==> src/rtl/enduro_fifo_pkg.sv <==
// rtl/enduro_fifo_pkg.sv - shared Gray-code helpers and output-stage state type for the enduro FIFO
package enduro_fifo_pkg;

  // Widest pointer the helpers handle; callers pass their real width.
  localparam int GRAY_MAX_W = 32;

  // Output register state: EMPTY holds nothing, FULL presents a word.
  typedef enum logic {
    EMPTY = 1'b0,
    FULL  = 1'b1
  } ostage_state_t;

  // Binary to Gray over the low w bits; bits at and above w are zeroed.
  function automatic logic [GRAY_MAX_W-1:0] bin2gray(input logic [GRAY_MAX_W-1:0] b,
                                                     input int w);
    logic [GRAY_MAX_W-1:0] mask;
    mask = (w >= GRAY_MAX_W) ? '1 : ((32'd1 << w) - 32'd1);
    return (b ^ (b >> 1)) & mask;
  endfunction

  // Gray to binary over the low w bits: each binary bit is the XOR of all
  // Gray bits at or above it within the pointer width.
  function automatic logic [GRAY_MAX_W-1:0] gray2bin(input logic [GRAY_MAX_W-1:0] g,
                                                     input int w);
    logic [GRAY_MAX_W-1:0] b;
    logic                  acc;
    b   = '0;
    acc = 1'b0;
    for (int i = GRAY_MAX_W - 1; i >= 0; i--) begin
      if (i < w) begin
        acc  = acc ^ g[i];
        b[i] = acc;
      end
    end
    return b;
  endfunction

endpackage

==> src/rtl/enduro_gray2bin.sv <==
// rtl/enduro_gray2bin.sv - combinational Gray-to-binary converter for a synchronized pointer
module enduro_gray2bin
  import enduro_fifo_pkg::*;
#(
  parameter int WIDTH = 7
) (
  input  logic [WIDTH-1:0] i_gray,
  output logic [WIDTH-1:0] o_bin
);

  generate
    if (WIDTH < 1 || WIDTH > GRAY_MAX_W) begin : g_bad_width
      $error("enduro_gray2bin: WIDTH must be 1..32");
    end
  endgenerate

  logic [GRAY_MAX_W-1:0] w_gray_ext;
  logic [GRAY_MAX_W-1:0] w_bin_ext;

  assign w_gray_ext = GRAY_MAX_W'(i_gray);
  assign w_bin_ext  = gray2bin(w_gray_ext, WIDTH);
  assign o_bin      = w_bin_ext[WIDTH-1:0];

endmodule

==> src/rtl/enduro_fifo_rd_ctrl.sv <==
// rtl/enduro_fifo_rd_ctrl.sv - read-domain controller: read pointer, first-word-fall-through output stage, Gray pointer return
module enduro_fifo_rd_ctrl
  import enduro_fifo_pkg::*;
#(
  parameter int DATA_WIDTH = 32,
  parameter int ADDR_WIDTH = 6,
  parameter int MEM_DEPTH  = 64
) (
  input  logic                  rd_clk,
  input  logic                  rd_rst_n,
  input  logic [ADDR_WIDTH:0]   wr_ptr_gray_sync,
  output logic [ADDR_WIDTH-1:0] ram_rd_addr,
  input  logic [DATA_WIDTH-1:0] ram_rd_data,
  output logic                  m_valid,
  input  logic                  m_ready,
  output logic [DATA_WIDTH-1:0] m_data,
  output logic                  empty,
  output logic [ADDR_WIDTH:0]   ram_level,
  output logic [ADDR_WIDTH:0]   rd_ptr_gray,
  output logic                  ptr_err
);

  localparam int PTR_W = ADDR_WIDTH + 1;
  localparam logic [PTR_W-1:0] DEPTH_LIMIT = PTR_W'(MEM_DEPTH);

  generate
    if (MEM_DEPTH != (1 << ADDR_WIDTH)) begin : g_bad_depth
      $error("enduro_fifo_rd_ctrl: MEM_DEPTH must equal 2**ADDR_WIDTH");
    end
    if (PTR_W > GRAY_MAX_W) begin : g_bad_addr
      $error("enduro_fifo_rd_ctrl: ADDR_WIDTH too large for Gray helpers");
    end
  endgenerate

  logic [PTR_W-1:0]      w_wr_bin;
  logic [PTR_W-1:0]      w_rd_bin_nxt;
  logic [PTR_W-1:0]      w_ram_level;
  logic [GRAY_MAX_W-1:0] w_rd_gray_nxt_ext;
  logic                  w_ram_empty;
  logic                  w_accept;
  logic                  w_fetch;

  logic [PTR_W-1:0]      r_rd_bin;
  logic [PTR_W-1:0]      r_rd_ptr_gray;
  logic [DATA_WIDTH-1:0] r_m_data;
  logic                  r_m_valid;
  logic                  r_ptr_err;
  ostage_state_t         r_state;

  enduro_gray2bin #(
    .WIDTH (PTR_W)
  ) u_wr_gray2bin (
    .i_gray (wr_ptr_gray_sync),
    .o_bin  (w_wr_bin)
  );

  // RAM holds unfetched words whenever the pointers differ; the output stage
  // can take a new word when it is idle or its word is leaving this cycle.
  assign w_ram_empty       = (w_wr_bin == r_rd_bin);
  assign w_accept          = r_m_valid && m_ready;
  assign w_fetch           = !w_ram_empty && (!r_m_valid || m_ready);
  assign w_rd_bin_nxt      = r_rd_bin + PTR_W'(1);
  assign w_rd_gray_nxt_ext = bin2gray(GRAY_MAX_W'(w_rd_bin_nxt), PTR_W);
  assign w_ram_level       = w_wr_bin - r_rd_bin;

  // Output-stage FSM: advances the read pointer and loads the output word on fetch.
  always_ff @(posedge rd_clk or negedge rd_rst_n) begin
    if (!rd_rst_n) begin
      r_state       <= EMPTY;
      r_m_valid     <= 1'b0;
      r_m_data      <= '0;
      r_rd_bin      <= '0;
      r_rd_ptr_gray <= '0;
    end else begin
      if (w_fetch) begin
        r_m_data      <= ram_rd_data;
        r_rd_bin      <= w_rd_bin_nxt;
        r_rd_ptr_gray <= w_rd_gray_nxt_ext[PTR_W-1:0];
      end
      case (r_state)
        EMPTY: begin
          if (w_fetch) begin
            r_state   <= FULL;
            r_m_valid <= 1'b1;
          end
        end
        FULL: begin
          if (w_accept && !w_fetch) begin
            r_state   <= EMPTY;
            r_m_valid <= 1'b0;
          end
        end
        default: begin
          r_state   <= EMPTY;
          r_m_valid <= 1'b0;
        end
      endcase
    end
  end

  // Sticky flag: more words claimed in RAM than it can hold means the pointers disagree.
  always_ff @(posedge rd_clk or negedge rd_rst_n) begin
    if (!rd_rst_n) begin
      r_ptr_err <= 1'b0;
    end else if (w_ram_level > DEPTH_LIMIT) begin
      r_ptr_err <= 1'b1;
    end
  end

  assign ram_rd_addr = r_rd_bin[ADDR_WIDTH-1:0];
  assign m_valid     = r_m_valid;
  assign m_data      = r_m_data;
  assign empty       = !r_m_valid;
  assign ram_level   = w_ram_level;
  assign rd_ptr_gray = r_rd_ptr_gray;
  assign ptr_err     = r_ptr_err;

endmodule

==> config.mk <==
export PLATFORM = asap7
export DESIGN_NAME = enduro_fifo_rd_ctrl
export DESIGN_NICKNAME = d
export VERILOG_FILES = /design/src/rtl/enduro_fifo_pkg.sv /design/src/rtl/enduro_gray2bin.sv /design/src/rtl/enduro_fifo_rd_ctrl.sv
export SDC_FILE = /design/constraint.sdc
export NUM_CORES = 1
export LEC_CHECK = 0
export ABC_AREA = 1
export BUFFER_PORTS_ARGS = -buffer_cell BUFx2_ASAP7_75t_R
export CORE_ASPECT_RATIO = 1.25
export CORE_MARGIN = 2.5
export CORE_UTILIZATION = 35
export CORNER = TC
export CTS_CLUSTER_DIAMETER = 5
export DETAILED_ROUTE_END_ITERATION = 7
export PLACE_DENSITY = 0.63
export SLEW_MARGIN = 20
export SYNTH_ARGS = -nofsm -noshare
export SYNTH_HDL_FRONTEND = slang
export SYNTH_SLANG_ARGS = --single-unit
==> constraint.sdc <==
# times in ps, capacitances in fF
create_clock -name rd_clk -period 438 [get_ports rd_clk]
set_input_delay 43.8 -clock rd_clk [delete_from_list [all_inputs] [get_ports rd_clk]]
set_output_delay 43.8 -clock rd_clk [all_outputs]
set_load 5 [all_outputs]
==> Implementation_results.wiki, run 1 <==
{| class="wikitable"
! Metric !! Value
|-
| Clock tree sinks || 48
|-
| Minimum clock period || between 400 and 500 ps
|-
| Worst skew pair latency || 58 ps
|-
| Seq cells post-synth || 48
|-
| Count of unique library cells instantiated by Yosys || 26
|-
| Status || finished, final reports clean
|-
| Post-route DRC violation count || 0
|-
| Max Buffers Root-to-Sink || 2
|-
| GRT Resource Usage Total || 4.49%
|-
| CP Launch Type || input pin
|-
| Max Fanout on Critical Path || 7
|-
| Antenna cells || 0
|-
| RSZ-0062 raised after global routing || yes
|-
| First-pass GRT wire length || 1.55 mm
|-
| Timing-limited maximum frequency || 2340 MHz
|-
| VDD IR max || approximately 0.0038 V
|-
| Power after layout || ~0.00076 W
|-
| Largest net degree at the start of global routing || 49
|-
| DRT Wirelength || ~990 microns
|-
| Areal power density over the cells || about 13000 nW/um^2
|-
| Largest cells by area after synthesis || DFFASRHQNx1_ASAP7_75t_R 41%, NOR2x1_ASAP7_75t_R 12%, AO21x1_ASAP7_75t_R 6.3%, INVx1_ASAP7_75t_R 6.2%, AOI21x1_ASAP7_75t_R 6.0%
|-
| Core area || between 100 and 150 sq um
|-
| Post-layout net count || around 540
|-
| Required @ worst endpoint || slightly below 400 ps
|-
| Class of the worst hold path || in2reg
|-
| Mean instance size in the synthesized netlist || 0.133 sq um
|-
| Number of buffers created by CTS || 5
|-
| Utilization after layout || approximately 48%
|-
| Number of cells in the finished layout apart from fillers || between 500 and 600
|-
| Vias in the first global route || between 2000 and 3000
|-
| Crit path DAT || 383 ps
|-
| Placer's final routability congestion estimate || around 0.52
|-
| Antenna-violating nets left || 0
|-
| H-Tree Depth || 2
|-
| Period Utilization, post-route || between 90% and 100%
|-
| Gate Count Post-Synth || between 300 and 400
|-
| Post-route clock skew || between 3 and 4 ps
|-
| Share of post-route cells with drive strength above 1 || 36.6%
|-
| Die H || around 18 microns
|-
| Die Wd || roughly 15 microns
|-
| Seq/Total Area, Yosys || between 40% and 50%
|-
| Detailed-route vias per instance || between 5 and 6
|-
| Num rows || 45
|-
| Via Count || about 3200
|-
| Number of pins exceeding their max-slew limit in the final report || 0
|-
| Total global routing overflow || 0
|-
| Proportion of netlist area held by the largest area contributor || 40.8%
|-
| Number of port buffers || 96
|-
| Die footprint || around 270 sq um
|-
| Crit path capture type || output pin
|-
| Area overhead of the layout relative to synthesis || 31.1%
|-
| Starting Density || approximately 37%
|-
| Boundary Pins || 97
|-
| HPWL after DPL || around 830 microns
|-
| Number of warnings reported in the yosys synthesis log || 1
|-
| Leakage power summed over all cells || 39.4 nW
|-
| Number of failing setup endpoints in the final timing report || 0
|-
| Start-to-end type of the worst setup path || in2out
|-
| Total iterations of the first detailed-routing run || 4
|-
| Number of maximum-capacitance violations || 0
|-
| Cells after DPL || 573
|-
| Relative slew slack || 31.4%
|-
| Clock tree from TritonCTS || built
|-
| Clock-pin transition on the worst setup and hold timing paths || about 26 ps
|-
| Library cell occupying the most area in the post-synthesis netlist || DFFASRHQNx1_ASAP7_75t_R
|-
| Routed wire per std cell || ~1.7 microns
|-
| Hold Violations, Final || 0
|-
| Count of fill cells added during filler insertion || around 670
|-
| Post-synthesis cell area || roughly 45 sq um
|-
| Worst-Margin Slew || around 220 ps
|-
| Root buf cell || BUFx4_ASAP7_75t_R
|-
| DRC violation total after the first TritonRoute iteration || 39
|}
==> metrics by stage <==
| stage | hold slack [ps] | area (sq um) | setup slack (ps) | TNS, ps |
|---|---|---|---|---|
| global placement | 55.5 | 56.3 | -9.40 | -10.9 |
| global route | 0.107 | 58.4 | -3.08 | -3.08 |
| detailed placement | 57.5 | 56.3 | -13.0 | -23.0 |
| finish | 3.26 | 58.4 | 11.5 | 0 |
| floorplan | 22.6 | 46.6 | 12.7 | 0 |
| CTS | 0.301 | 57.7 | 0.183 | 0 |
==> flip-flops by register name, summed over array words and instances (netlist names) <==
| signal | count |
|---|---|
| m_data | 32 |
| r_rd_bin | 7 |
| rd_ptr_gray | 6 |
| m_valid | 1 |
| ptr_err | 1 |
| r_state | 1 |
==> routing by layer <==
metal / routed length, microns / track usage [%] / vias to the layer above
M1: - / - / 1296
M2: 380 / 9.32 / 1668
M3: 421 / 8.10 / 169
M6: 0 / 0 / 0
M7: 0 / 0 / -
M5: 69 / 2.00 / 0
M4: 121 / 2.70 / 40
==> cell usage after synthesis, drive strengths merged <==
cell       instances
TIEHI              1
OAI21             23
XOR2              13
AND3              10
AOI21             23
FA                 1
NOR3               1
INV               65
AO21              46
NAND2             15
DFFASRHQN         48
NOR2              62
AND2               7
BUF               16
XNOR2              2
NAND3              2
==> cell families after synthesis <==
group | after synthesis | share of synthesized area (%)
buffers and inverters | 81 | 11.0
AND/OR/NAND/NOR | 97 | 20.6
flip-flops | 48 | 40.8
adder cells (fa/ha/maj) | 1 | 0.458
AO/OA/AOI/OAI | 92 | 21.5
XOR/XNOR | 15 | 5.46
other | 1 | 0.0982
==> area by class of cell <==
cell class,instances,area [sq um],share of cell area (%)
tie cells,48,2.10,3.59
clock inverters,1,0.0729,0.125
flip-flops and latches,48,18.2,31.1
inverters,65,2.92,4.99
well taps,90,2.62,4.49
repair buffers,123,10.0,17.2
multi-input cells,205,21.6,37.0
clock buffers,7,0.860,1.47
==> report_power, final <==
| group | total (W) | switching [W] | internal, W |
|---|---|---|---|
| combinational | 0.000467 | 0.000272 | 0.000195 |
| clock | 0.0000766 | 0.0000397 | 0.0000369 |
| sequential | 0.000216 | 0.0000397 | 0.000176 |
| total | 0.000759 | 0.000351 | 0.000407 |
==> repair_timing <==
item,4_1_cts,5_1_grt
hold endpoints to repair,0,2
setup endpoints to repair,2,2
gates resized for setup,8,12
hold buffers,0,2
pin swaps,18,25
setup buffers,2,2
==> worst paths after layout <==
path / startpoint / endpoint / slack, ps / cells past startpoint
max: wr_ptr_gray_sync[6] / ram_level[6] / 11 / 17
max in group asynchronous: rd_rst_n / m_data[17]$_DFFE_PN0P_ / 369 / 1
min: ram_rd_data[15] / m_data[15]$_DFFE_PN0P_ / 3 / 2
max reg2reg: r_rd_bin[1]$_DFFE_PN0P_ / r_rd_bin[6]$_DFFE_PN0P_ / 80 / 10
min in group asynchronous: rd_rst_n / m_data[25]$_DFFE_PN0P_ / 22 / 1
min reg2reg: ptr_err$_DFFE_PN0N_ / ptr_err$_DFFE_PN0N_ / 55 / 1
==> cells in the final DEF, fill, tap and decap left out, types with 11 or more instances in the layout <==
cell type / n
OAI21x1_ASAP7_75t_R: 23
AO21x2_ASAP7_75t_R: 14
DFFASRHQNx1_ASAP7_75t_R: 48
AO21x1_ASAP7_75t_R: 32
BUFx3_ASAP7_75t_R: 21
BUFx2_ASAP7_75t_R: 93
AOI21x1_ASAP7_75t_R: 23
TIEHIx1_ASAP7_75t_R: 48
INVx1_ASAP7_75t_R: 60
NOR2x1_ASAP7_75t_R: 58
XOR2x2_ASAP7_75t_R: 11
==> worst max-delay path, cell delays in order <==
cell                 delay, ps
BUFx12f_ASAP7_75t_R         15
XOR2x2_ASAP7_75t_R          42
BUFx6f_ASAP7_75t_R          22
NAND2x2_ASAP7_75t_R         10
AOI21x1_ASAP7_75t_R         21
OAI21x1_ASAP7_75t_R         17
AOI21x1_ASAP7_75t_R         19
NOR2x1_ASAP7_75t_R          20
INVx2_ASAP7_75t_R           13
FAx1_ASAP7_75t_R            25
NAND2x1_ASAP7_75t_R         23
AOI21x1_ASAP7_75t_R         14
AO21x1_ASAP7_75t_R          25
NAND2x1_ASAP7_75t_R         12
XOR2x2_ASAP7_75t_R          31
INVx2_ASAP7_75t_R            9
BUFx6f_ASAP7_75t_R          18
Note: power is estimated with default switching activity, not from simulation.
==> inputs of run 2 (changes only) <==
--- a/config.mk
+++ b/config.mk
@@ -14,6 +14,7 @@
 export CTS_CLUSTER_DIAMETER = 5
 export DETAILED_ROUTE_END_ITERATION = 7
 export PLACE_DENSITY = 0.63
+export SKIP_CTS_REPAIR_TIMING = 1
 export SLEW_MARGIN = 20
 export SYNTH_ARGS = -nofsm -noshare
 export SYNTH_HDL_FRONTEND = slang
==> constraint.sdc (replaced) <==
# times in ps, capacitances in fF
create_clock -name rd_clk -period 438 [get_ports rd_clk]
set_input_delay 109.5 -clock rd_clk [delete_from_list [all_inputs] [get_ports rd_clk]]
set_output_delay 109.5 -clock rd_clk [all_outputs]
set_load 5 [all_outputs]
==> run 2 against run 1 <==
Net effect:
- the run now ends with setup timing unresolved
- non-clock buffer count increased by 39
- first-iteration DRC count grew 49%
- largest cell class unchanged
- sequential power grew 5%
- cell count rose by 6.6%
- critical path depth is the same
- sequential cell count unchanged
- design area up 15%
- power up 20%
==> Implementation_results.wiki, run 2 (same netlist as run 1, synthesis figures left out) <==
{| class="wikitable"
! Metric !! Value
|-
| Cells after DPL || between 500 and 600
|-
| Leakage power summed over all cells || about 50 nW
|-
| Share of post-route cells with drive strength above 1 || approximately half
|-
| Post-layout net count || about 580
|-
| Clock tree sinks || 48
|-
| Failing checks || setup timing
|-
| VDD IR max || 0.00427 V
|-
| Via Count || ~3400
|-
| Placer's final routability congestion estimate || ~0.52
|-
| Routed wire per std cell || roughly 1.8 microns
|-
| Crit Reg-Reg Endpoint || m_data[25]$_DFFE_PN0P_
|-
| Leading cell type in the layout, fill and taps excluded || BUFx2_ASAP7_75t_R
|-
| Max Fanout on Critical Path || 5
|-
| CP Launch Type || input pin
|-
| Origin of the worst setup path || wr_ptr_gray_sync[6]
|-
| Crit path capture type || output pin
|-
| Root buf cell || BUFx4_ASAP7_75t_R
|-
| Start-to-end type of the worst setup path || in2out
|-
| Worst skew pair latency || about 58 ps
|-
| Required @ worst endpoint || roughly 330 ps
|-
| Total iterations of the first detailed-routing run || 3
|-
| Number of flip-flops under the largest register name || 32
|-
| Num rows || 45
|-
| Post-route DRC violation count || 0
|-
| Capturing element of the worst setup path || ram_level[6]
|-
| Cell breakdown of the critical path || BUFx12f, XNOR2x2, NOR2x1, OAI21x1, AOI21x1, OAI21x1, AOI21x1, OAI21x1, INVx2, FAx1, NAND2x1, AOI21x1, AO21x1, NAND2x1, XOR2x2, INVx2, BUFx6f
|-
| Most used cells in the layout excluding fill and tap cells || 87 x BUFx2_ASAP7_75t_R, 58 x INVx1_ASAP7_75t_R, 48 x DFFASRHQNx1_ASAP7_75t_R, 48 x TIEHIx1_ASAP7_75t_R, 48 x BUFx3_ASAP7_75t_R
|-
| First-pass GRT wire length || ~1.6 mm
|-
| M2 wire length || 390 microns
|-
| Antenna cells || 0
|-
| M3 wire length || just over 500 microns
|-
| Final std cell area, no fill || ~67 sq um
|-
| Largest net degree at the start of global routing || 49
|-
| Number of pins exceeding their max-slew limit in the final report || 0
|-
| Post-route clock skew || about 3.6 ps
|-
| Worst Setup Slack post-DPL || -141 ps
|-
| Status || finished with violations
|-
| Worst-Margin Slew || ~220 ps
|-
| Core area || between 100 and 150 sq um
|-
| Timing-limited maximum frequency || roughly 1800 MHz
|-
| Class of the worst hold path || reg2reg
|-
| Power after layout || 0.000909 W
|-
| DRC violation total after the first TritonRoute iteration || slightly below 60
|-
| Setup slack, reg-to-reg || about 81 ps
|-
| Vias in the first global route || around 3200
|-
| Antenna-violating nets left || 0
|-
| Crit path DAT || between 400 and 500 ps
|-
| Clock tree from TritonCTS || built
|-
| Worst setup margin || -122 ps
|-
| Period Utilization, post-route || 128%
|-
| Clock-pin transition on the worst setup and hold timing paths || 26 ps
|-
| Total global routing overflow || 0
|-
| GRT Resource Usage Total || between 4 and 5%
|-
| Total M4 wirelength after detailed routing || roughly 120 microns
|-
| Placed cell areas || just under 60 sq um
|-
| Number of buffers created by CTS || 5
|-
| Number of failing setup endpoints in the final timing report || 53
|-
| Startpoint of the worst register-to-register path || r_rd_bin[3]$_DFFE_PN0P_
|-
| Detailed-route vias per instance || between 5 and 6
|-
| Cell with the largest stage delay on the worst path || XOR2x2_ASAP7_75t_R
|-
| Depth of the most critical reg-to-reg path || 11
|-
| Hold Violations, Final || 0
|-
| Biggest cell delay along the critical path || approximately 36 ps
|-
| Number of cells in the finished layout apart from fillers || between 600 and 700
|-
| Die H || ~18 microns
|-
| Die footprint || approximately 270 sq um
|-
| H-Tree Depth || 2
|-
| Minimum clock period || between 500 and 600 ps
|-
| RSZ-0062 raised after global routing || yes
|-
| Boundary Pins || 97
|-
| Number of port buffers || 96
|-
| Starting Density || between 30% and 40%
|-
| Number of maximum-capacitance violations || 0
|-
| DRT Wirelength || around 1.1 mm
|-
| Area overhead of the layout relative to synthesis || 51.3%
|-
| HPWL after DPL || between 800 and 900 microns
|-
| Areal power density over the cells || about 13000 nW/um^2
|-
| Die Wd || around 15 microns
|-
| Relative slew slack || 31.9%
|-
| Setup tns final || -1010 ps
|-
| Max Buffers Root-to-Sink || 2
|}
==> run 2: cell types whose count changed in the layout (fill, tap and decap cells not counted), moves of 4 or more <==
cell / change
BUFx12f_ASAP7_75t_R: +8
BUFx2_ASAP7_75t_R: -6
BUFx6f_ASAP7_75t_R: +4
NOR2x1_ASAP7_75t_R: -40
BUFx3_ASAP7_75t_R: +27
NOR2x2_ASAP7_75t_R: +40
==> run 2: layer usage <==
| layer | up-vias | track usage [%] |
|---|---|---|
| M1 | 1374 | - |
| M7 | - | 0 |
| M3 | 174 | 8.45 |
| M6 | 0 | 0 |
| M4 | 52 | 2.61 |
| M5 | 2 | 2.08 |
| M2 | 1791 | 9.45 |
==> run 2: per-stage QoR <==
step,hold slack (ps),utilization [%]
finish,56.6,55.2
global route,58.0,55.2
CTS,56.3,48.9
detailed placement,57.3,48.0
global placement,55.4,48.0
floorplan,53.5,-
==> run 2: area by class of cell <==
| type | instances | area (sq um) |
|---|---|---|
| Clock buffer | 8 | 1.09 |
| Tie cell | 48 | 2.10 |
| Inverter | 65 | 2.96 |
| Fill cell | 638 | 54.6 |
| Multi-Input combinational cell | 205 | 24.1 |
| Tap cell | 90 | 2.62 |
| Timing Repair Buffer | 162 | 16.3 |
| Sequential cell | 48 | 18.2 |
==> run 2: how the worst min path moves through the flow <==
| stage | startpoint | endpoint | slack (ps) | cells after the start |
|---|---|---|---|---|
| final | ptr_err$_DFFE_PN0N_ | ptr_err$_DFFE_PN0N_ | 57 | 1 |
| after global routing | ptr_err$_DFFE_PN0N_ | ptr_err$_DFFE_PN0N_ | 58 | 1 |
| after CTS | ptr_err$_DFFE_PN0N_ | ptr_err$_DFFE_PN0N_ | 56 | 1 |
| after detailed placement | ptr_err$_DFFE_PN0N_ | ptr_err$_DFFE_PN0N_ | 57 | 1 |
| after global placement | ptr_err$_DFFE_PN0N_ | ptr_err$_DFFE_PN0N_ | 55 | 1 |
| after floorplan | ptr_err$_DFFE_PN0N_ | ptr_err$_DFFE_PN0N_ | 54 | 1 |
==> run 2: worst max-delay path, delay by kind of cell <==
family	cells	cell delay (ps)
buf+inv	4	53
compound gates	7	137
simple gates	3	47
fa+ha+maj	1	30
xor+xnor	2	71
==> run 2: report_power, final <==
part           internal (W)  switching, W
Combinational      0.000288      0.000308
Sequential         0.000176     0.0000495
Clock             0.0000474     0.0000403
==> inputs of run 3 (changes only) <==
--- a/config.mk
+++ b/config.mk
@@ -5,7 +5,7 @@
 export SDC_FILE = /design/constraint.sdc
 export NUM_CORES = 1
 export LEC_CHECK = 0
-export ABC_AREA = 1
+export ABC_AREA = 0
 export BUFFER_PORTS_ARGS = -buffer_cell BUFx2_ASAP7_75t_R
 export CORE_ASPECT_RATIO = 1.25
 export CORE_MARGIN = 2.5
@@ -13,7 +13,7 @@
 export CORNER = TC
 export CTS_CLUSTER_DIAMETER = 5
 export DETAILED_ROUTE_END_ITERATION = 7
-export PLACE_DENSITY = 0.63
+export PLACE_DENSITY = 0.64
 export SKIP_CTS_REPAIR_TIMING = 1
 export SLEW_MARGIN = 20
 export SYNTH_ARGS = -nofsm -noshare
==> run 3 against run 2 <==
Net effect:
- the flow still finishes with violations (setup timing)
- first-iteration DRC count is 17% lower
- cell count is 13% lower
- synthesized cell count decreased by 12%
- power increased by 6.4%
- worst setup slack got worse by 58 ps
- sequential cell count did not move
- via count fell by 12%
- register-to-register slack lost 24 ps
- critical endpoint unchanged
==> Implementation_results.wiki, run 3 <==
{| class="wikitable"
! Metric !! Value
|-
| Number of buffers created by CTS || 5
|-
| Compound-gate portion of the synthesized area || between 10% and 20%
|-
| Minimum clock period || between 600 and 700 ps
|-
| Cells after DPL || roughly 540
|-
| Antenna cells || 0
|-
| Area overhead of the layout relative to synthesis || 37.2%
|-
| Worst skew pair latency || 59 ps
|-
| Count of fill cells added during filler insertion || between 600 and 700
|-
| H-Tree Depth || 2
|-
| Die footprint || about 250 sq um
|-
| Boundary Pins || 97
|-
| Hold Violations, Final || 0
|-
| Max Fanout on Critical Path || 3
|-
| Number of port buffers || 96
|-
| RSZ-0062 raised after global routing || yes
|-
| Post-route clock skew || roughly 3.5 ps
|-
| Most used cells in the layout excluding fill and tap cells || 87 x BUFx2_ASAP7_75t_R, 53 x INVx1_ASAP7_75t_R, 48 x DFFASRHQNx1_ASAP7_75t_R, 48 x TIEHIx1_ASAP7_75t_R, 45 x OA21x2_ASAP7_75t_R
|-
| Crit path capture type || output pin
|-
| Number of failing setup endpoints in the final timing report || 7
|-
| Relative slew slack || about two thirds
|-
| Clock-pin transition on the worst setup and hold timing paths || 27 ps
|-
| Simple-gate area share of the yosys netlist || between 10% and 20%
|-
| Vias in the first global route || 2972
|-
| Placer's final routability congestion estimate || roughly 0.53
|-
| Detailed-route vias per instance || 5.46
|-
| Antenna-violating nets left || 0
|-
| Max Buffers Root-to-Sink || 2
|-
| Failing checks || setup timing
|-
| Worst-Margin Slew || between 100 and 150 ps
|-
| Period Utilization, post-route || 141%
|-
| Die H || between 15 and 20 microns
|-
| Worst setup margin || -181 ps
|-
| M3 routing resource usage after global routing || between 8 and 9%
|-
| Setup tns final || -610 ps
|-
| DRT Wirelength || 982 microns
|-
| Areal power density over the cells || 16900 nW/um^2
|-
| Root buf cell || BUFx4_ASAP7_75t_R
|-
| Num rows || between 40 and 50
|-
| GRT Resource Usage Total || between 4 and 5%
|-
| Routing layer with the top usage in global route || M3
|-
| Post-synthesis share of cell area spent on xor and xnor gates || ~14%
|-
| Share of flip-flops with an asynchronous set or reset || between 90% and 100%
|-
| First-pass GRT wire length || around 1.5 mm
|-
| Number of flip-flops under the largest register name || 32
|-
| Proportion of netlist area held by the largest area contributor || roughly 44%
|-
| Seq cells post-synth || between 40 and 50
|-
| DRC violation total after the first TritonRoute iteration || 48
|-
| Number of maximum-capacitance violations || 0
|-
| Routed wire per std cell || between 1.5 and 2 microns
|-
| Core area || roughly 120 sq um
|-
| Number of warnings reported in the yosys synthesis log || 1
|-
| Reg area || roughly 18 sq um
|-
| Status || finished with violations
|-
| Count of unique library cells instantiated by Yosys || 32
|-
| Multi-input gate area || between 15 and 20 sq um
|-
| Count leader, synth || INVx1_ASAP7_75t_R
|-
| Gate Count Post-Synth || between 200 and 300
|-
| Seq/Total Area, Yosys || around 44%
|-
| Share of synthesized cell area in full adder, half adder and majority cells || 0.804%
|-
| Largest net degree at the start of global routing || 49
|-
| Clock tree sinks || between 40 and 50
|-
| Number of cells in the finished layout apart from fillers || 547
|-
| Via Count || between 2000 and 3000
|-
| Start-to-end type of the worst setup path || in2out
|-
| Fraction of M2 tracks used by global routing || between 8 and 9%
|-
| Most instantiated flip-flop cell in the synthesis netlist || DFFASRHQNx1_ASAP7_75t_R
|-
| Number of pins exceeding their max-slew limit in the final report || 0
|-
| CP Launch Type || input pin
|-
| Main combinational cell family by area after synthesis || simple AND/OR/NAND/NOR gates
|-
| Largest cells by area after synthesis || DFFASRHQNx1_ASAP7_75t_R 44%, OA21x2_ASAP7_75t_R 11%, XNOR2x2_ASAP7_75t_R 10%, NAND2x1_ASAP7_75t_R 8.4%, INVx1_ASAP7_75t_R 5.6%
|-
| Share of post-route cells with drive strength above 1 || approximately 49%
|-
| Library cell occupying the most area in the post-synthesis netlist || DFFASRHQNx1_ASAP7_75t_R
|-
| HPWL after DPL || slightly above 800 microns
|-
| Top post-synthesis cells by count || 53 x INVx1_ASAP7_75t_R, 48 x DFFASRHQNx1_ASAP7_75t_R, 45 x OA21x2_ASAP7_75t_R
|-
| Mean instance size in the synthesized netlist || around 0.14 sq um
|-
| Total iterations of the first detailed-routing run || 4
|-
| Post-synthesis cell area || around 42 sq um
|-
| M4 Resource Use GR || approximately 2.4%
|-
| Leakage power summed over all cells || 40.6 nW
|-
| Die Wd || approximately 15 microns
|-
| Starting Density || 36.1%
|-
| Post-route DRC violation count || 0
|-
| Total global routing overflow || 0
|-
| Leading cell type in the layout, fill and taps excluded || BUFx2_ASAP7_75t_R
|-
| Crit path DAT || about 510 ps
|-
| Timing-limited maximum frequency || 1620 MHz
|-
| Post-layout net count || approximately 500
|-
| Class of the worst hold path || in2async
|-
| Required @ worst endpoint || ~330 ps
|-
| VDD IR max || 0.00399 V
|-
| Clock tree from TritonCTS || built
|}
==> run 3: path summary, 6_finish.rpt <==
path / from / to / slack [ps] / cells after the start
setup / recovery: wr_ptr_gray_sync[4] / ram_level[6] / -181 / 14
min in group rd_clk: r_state$_DFF_PN0_ / r_state$_DFF_PN0_ / 61 / 1
hold / removal: rd_rst_n / ptr_err$_DFFE_PN0N_ / 41 / 1
setup reg to reg: r_rd_bin[0]$_DFFE_PN0P_ / m_data[8]$_DFFE_PN0P_ / 57 / 9
hold reg to reg: r_state$_DFF_PN0_ / r_state$_DFF_PN0_ / 61 / 1
max in group asynchronous: rd_rst_n / m_data[27]$_DFFE_PN0P_ / 313 / 3
==> run 3: per-stage QoR <==
stage / instance area [sq um] / utilization (%) / total power [W] / hold slack [ps] / setup slack [ps]
after global placement: 54.7 / 47.3 / 0.000859 / 59.8 / -193
after detailed placement: 54.7 / 47.3 / 0.000863 / 61.3 / -196
after CTS: 55.5 / 48.1 / 0.000936 / 61.5 / -196
final: 57.2 / 49.5 / 0.000967 / 41.4 / -181
after floorplan: 43.9 / - / 0.000714 / 57.7 / -168
after global routing: 57.2 / 49.5 / 0.00101 / 37.8 / -192
==> run 3: metal layers <==
layer	vias up	part of all wire, %	routed length (microns)
M5	0	10	103
M6	0	0	0
M1	1192	-	-
M2	1594	34	331
M3	136	45	442
M4	65	11	104
M7	-	0	0
==> run 3: final cells by class <==
type / instances / share of cell area, %
flip-flops and latches: 48 / 31.8
tie cells: 48 / 3.67
clock buffers: 6 / 1.20
clock inverters: 2 / 0.306
well taps: 88 / 4.49
repair buffers: 127 / 19.8
multi-input cells: 175 / 34.7
inverters: 53 / 4.05
==> run 3: critical path, cell delays in order <==
cell and delay, ps:
BUFx12f_ASAP7_75t_R 12, XNOR2x1_ASAP7_75t_R 24, XNOR2x1_ASAP7_75t_R 27, XNOR2x2_ASAP7_75t_R 40, XNOR2x2_ASAP7_75t_R 31, XNOR2x2_ASAP7_75t_R 36, AND2x4_ASAP7_75t_R 19, FAx1_ASAP7_75t_R 40
OAI22x1_ASAP7_75t_R 21, AO21x1_ASAP7_75t_R 25, OA211x2_ASAP7_75t_R 38, AO221x1_ASAP7_75t_R 32, XNOR2x2_ASAP7_75t_R 33, BUFx6f_ASAP7_75t_R 20
==> run 3: kinds of logic (layout without fill, tap and decap cells) <==
logic type / count (synthesis) / count (layout)
DFF: 48 / 48
adders and majority gates: 2 / 2
AOI/OAI and AO/OA: 62 / 62
buffers and inverters: 70 / 188
xor gates and xnor gates: 36 / 36
and+or+nand+nor: 75 / 75
other: 1 / 48
==> run 3: where the power goes <==
| group | internal, W | switching [W] | total (W) |
|---|---|---|---|
| sequential | 0.000202 | 0.0000487 | 0.000251 |
| clock | 0.0000306 | 0.0000430 | 0.0000736 |
| combinational | 0.000315 | 0.000328 | 0.000643 |
| total | 0.000548 | 0.000419 | 0.000967 |
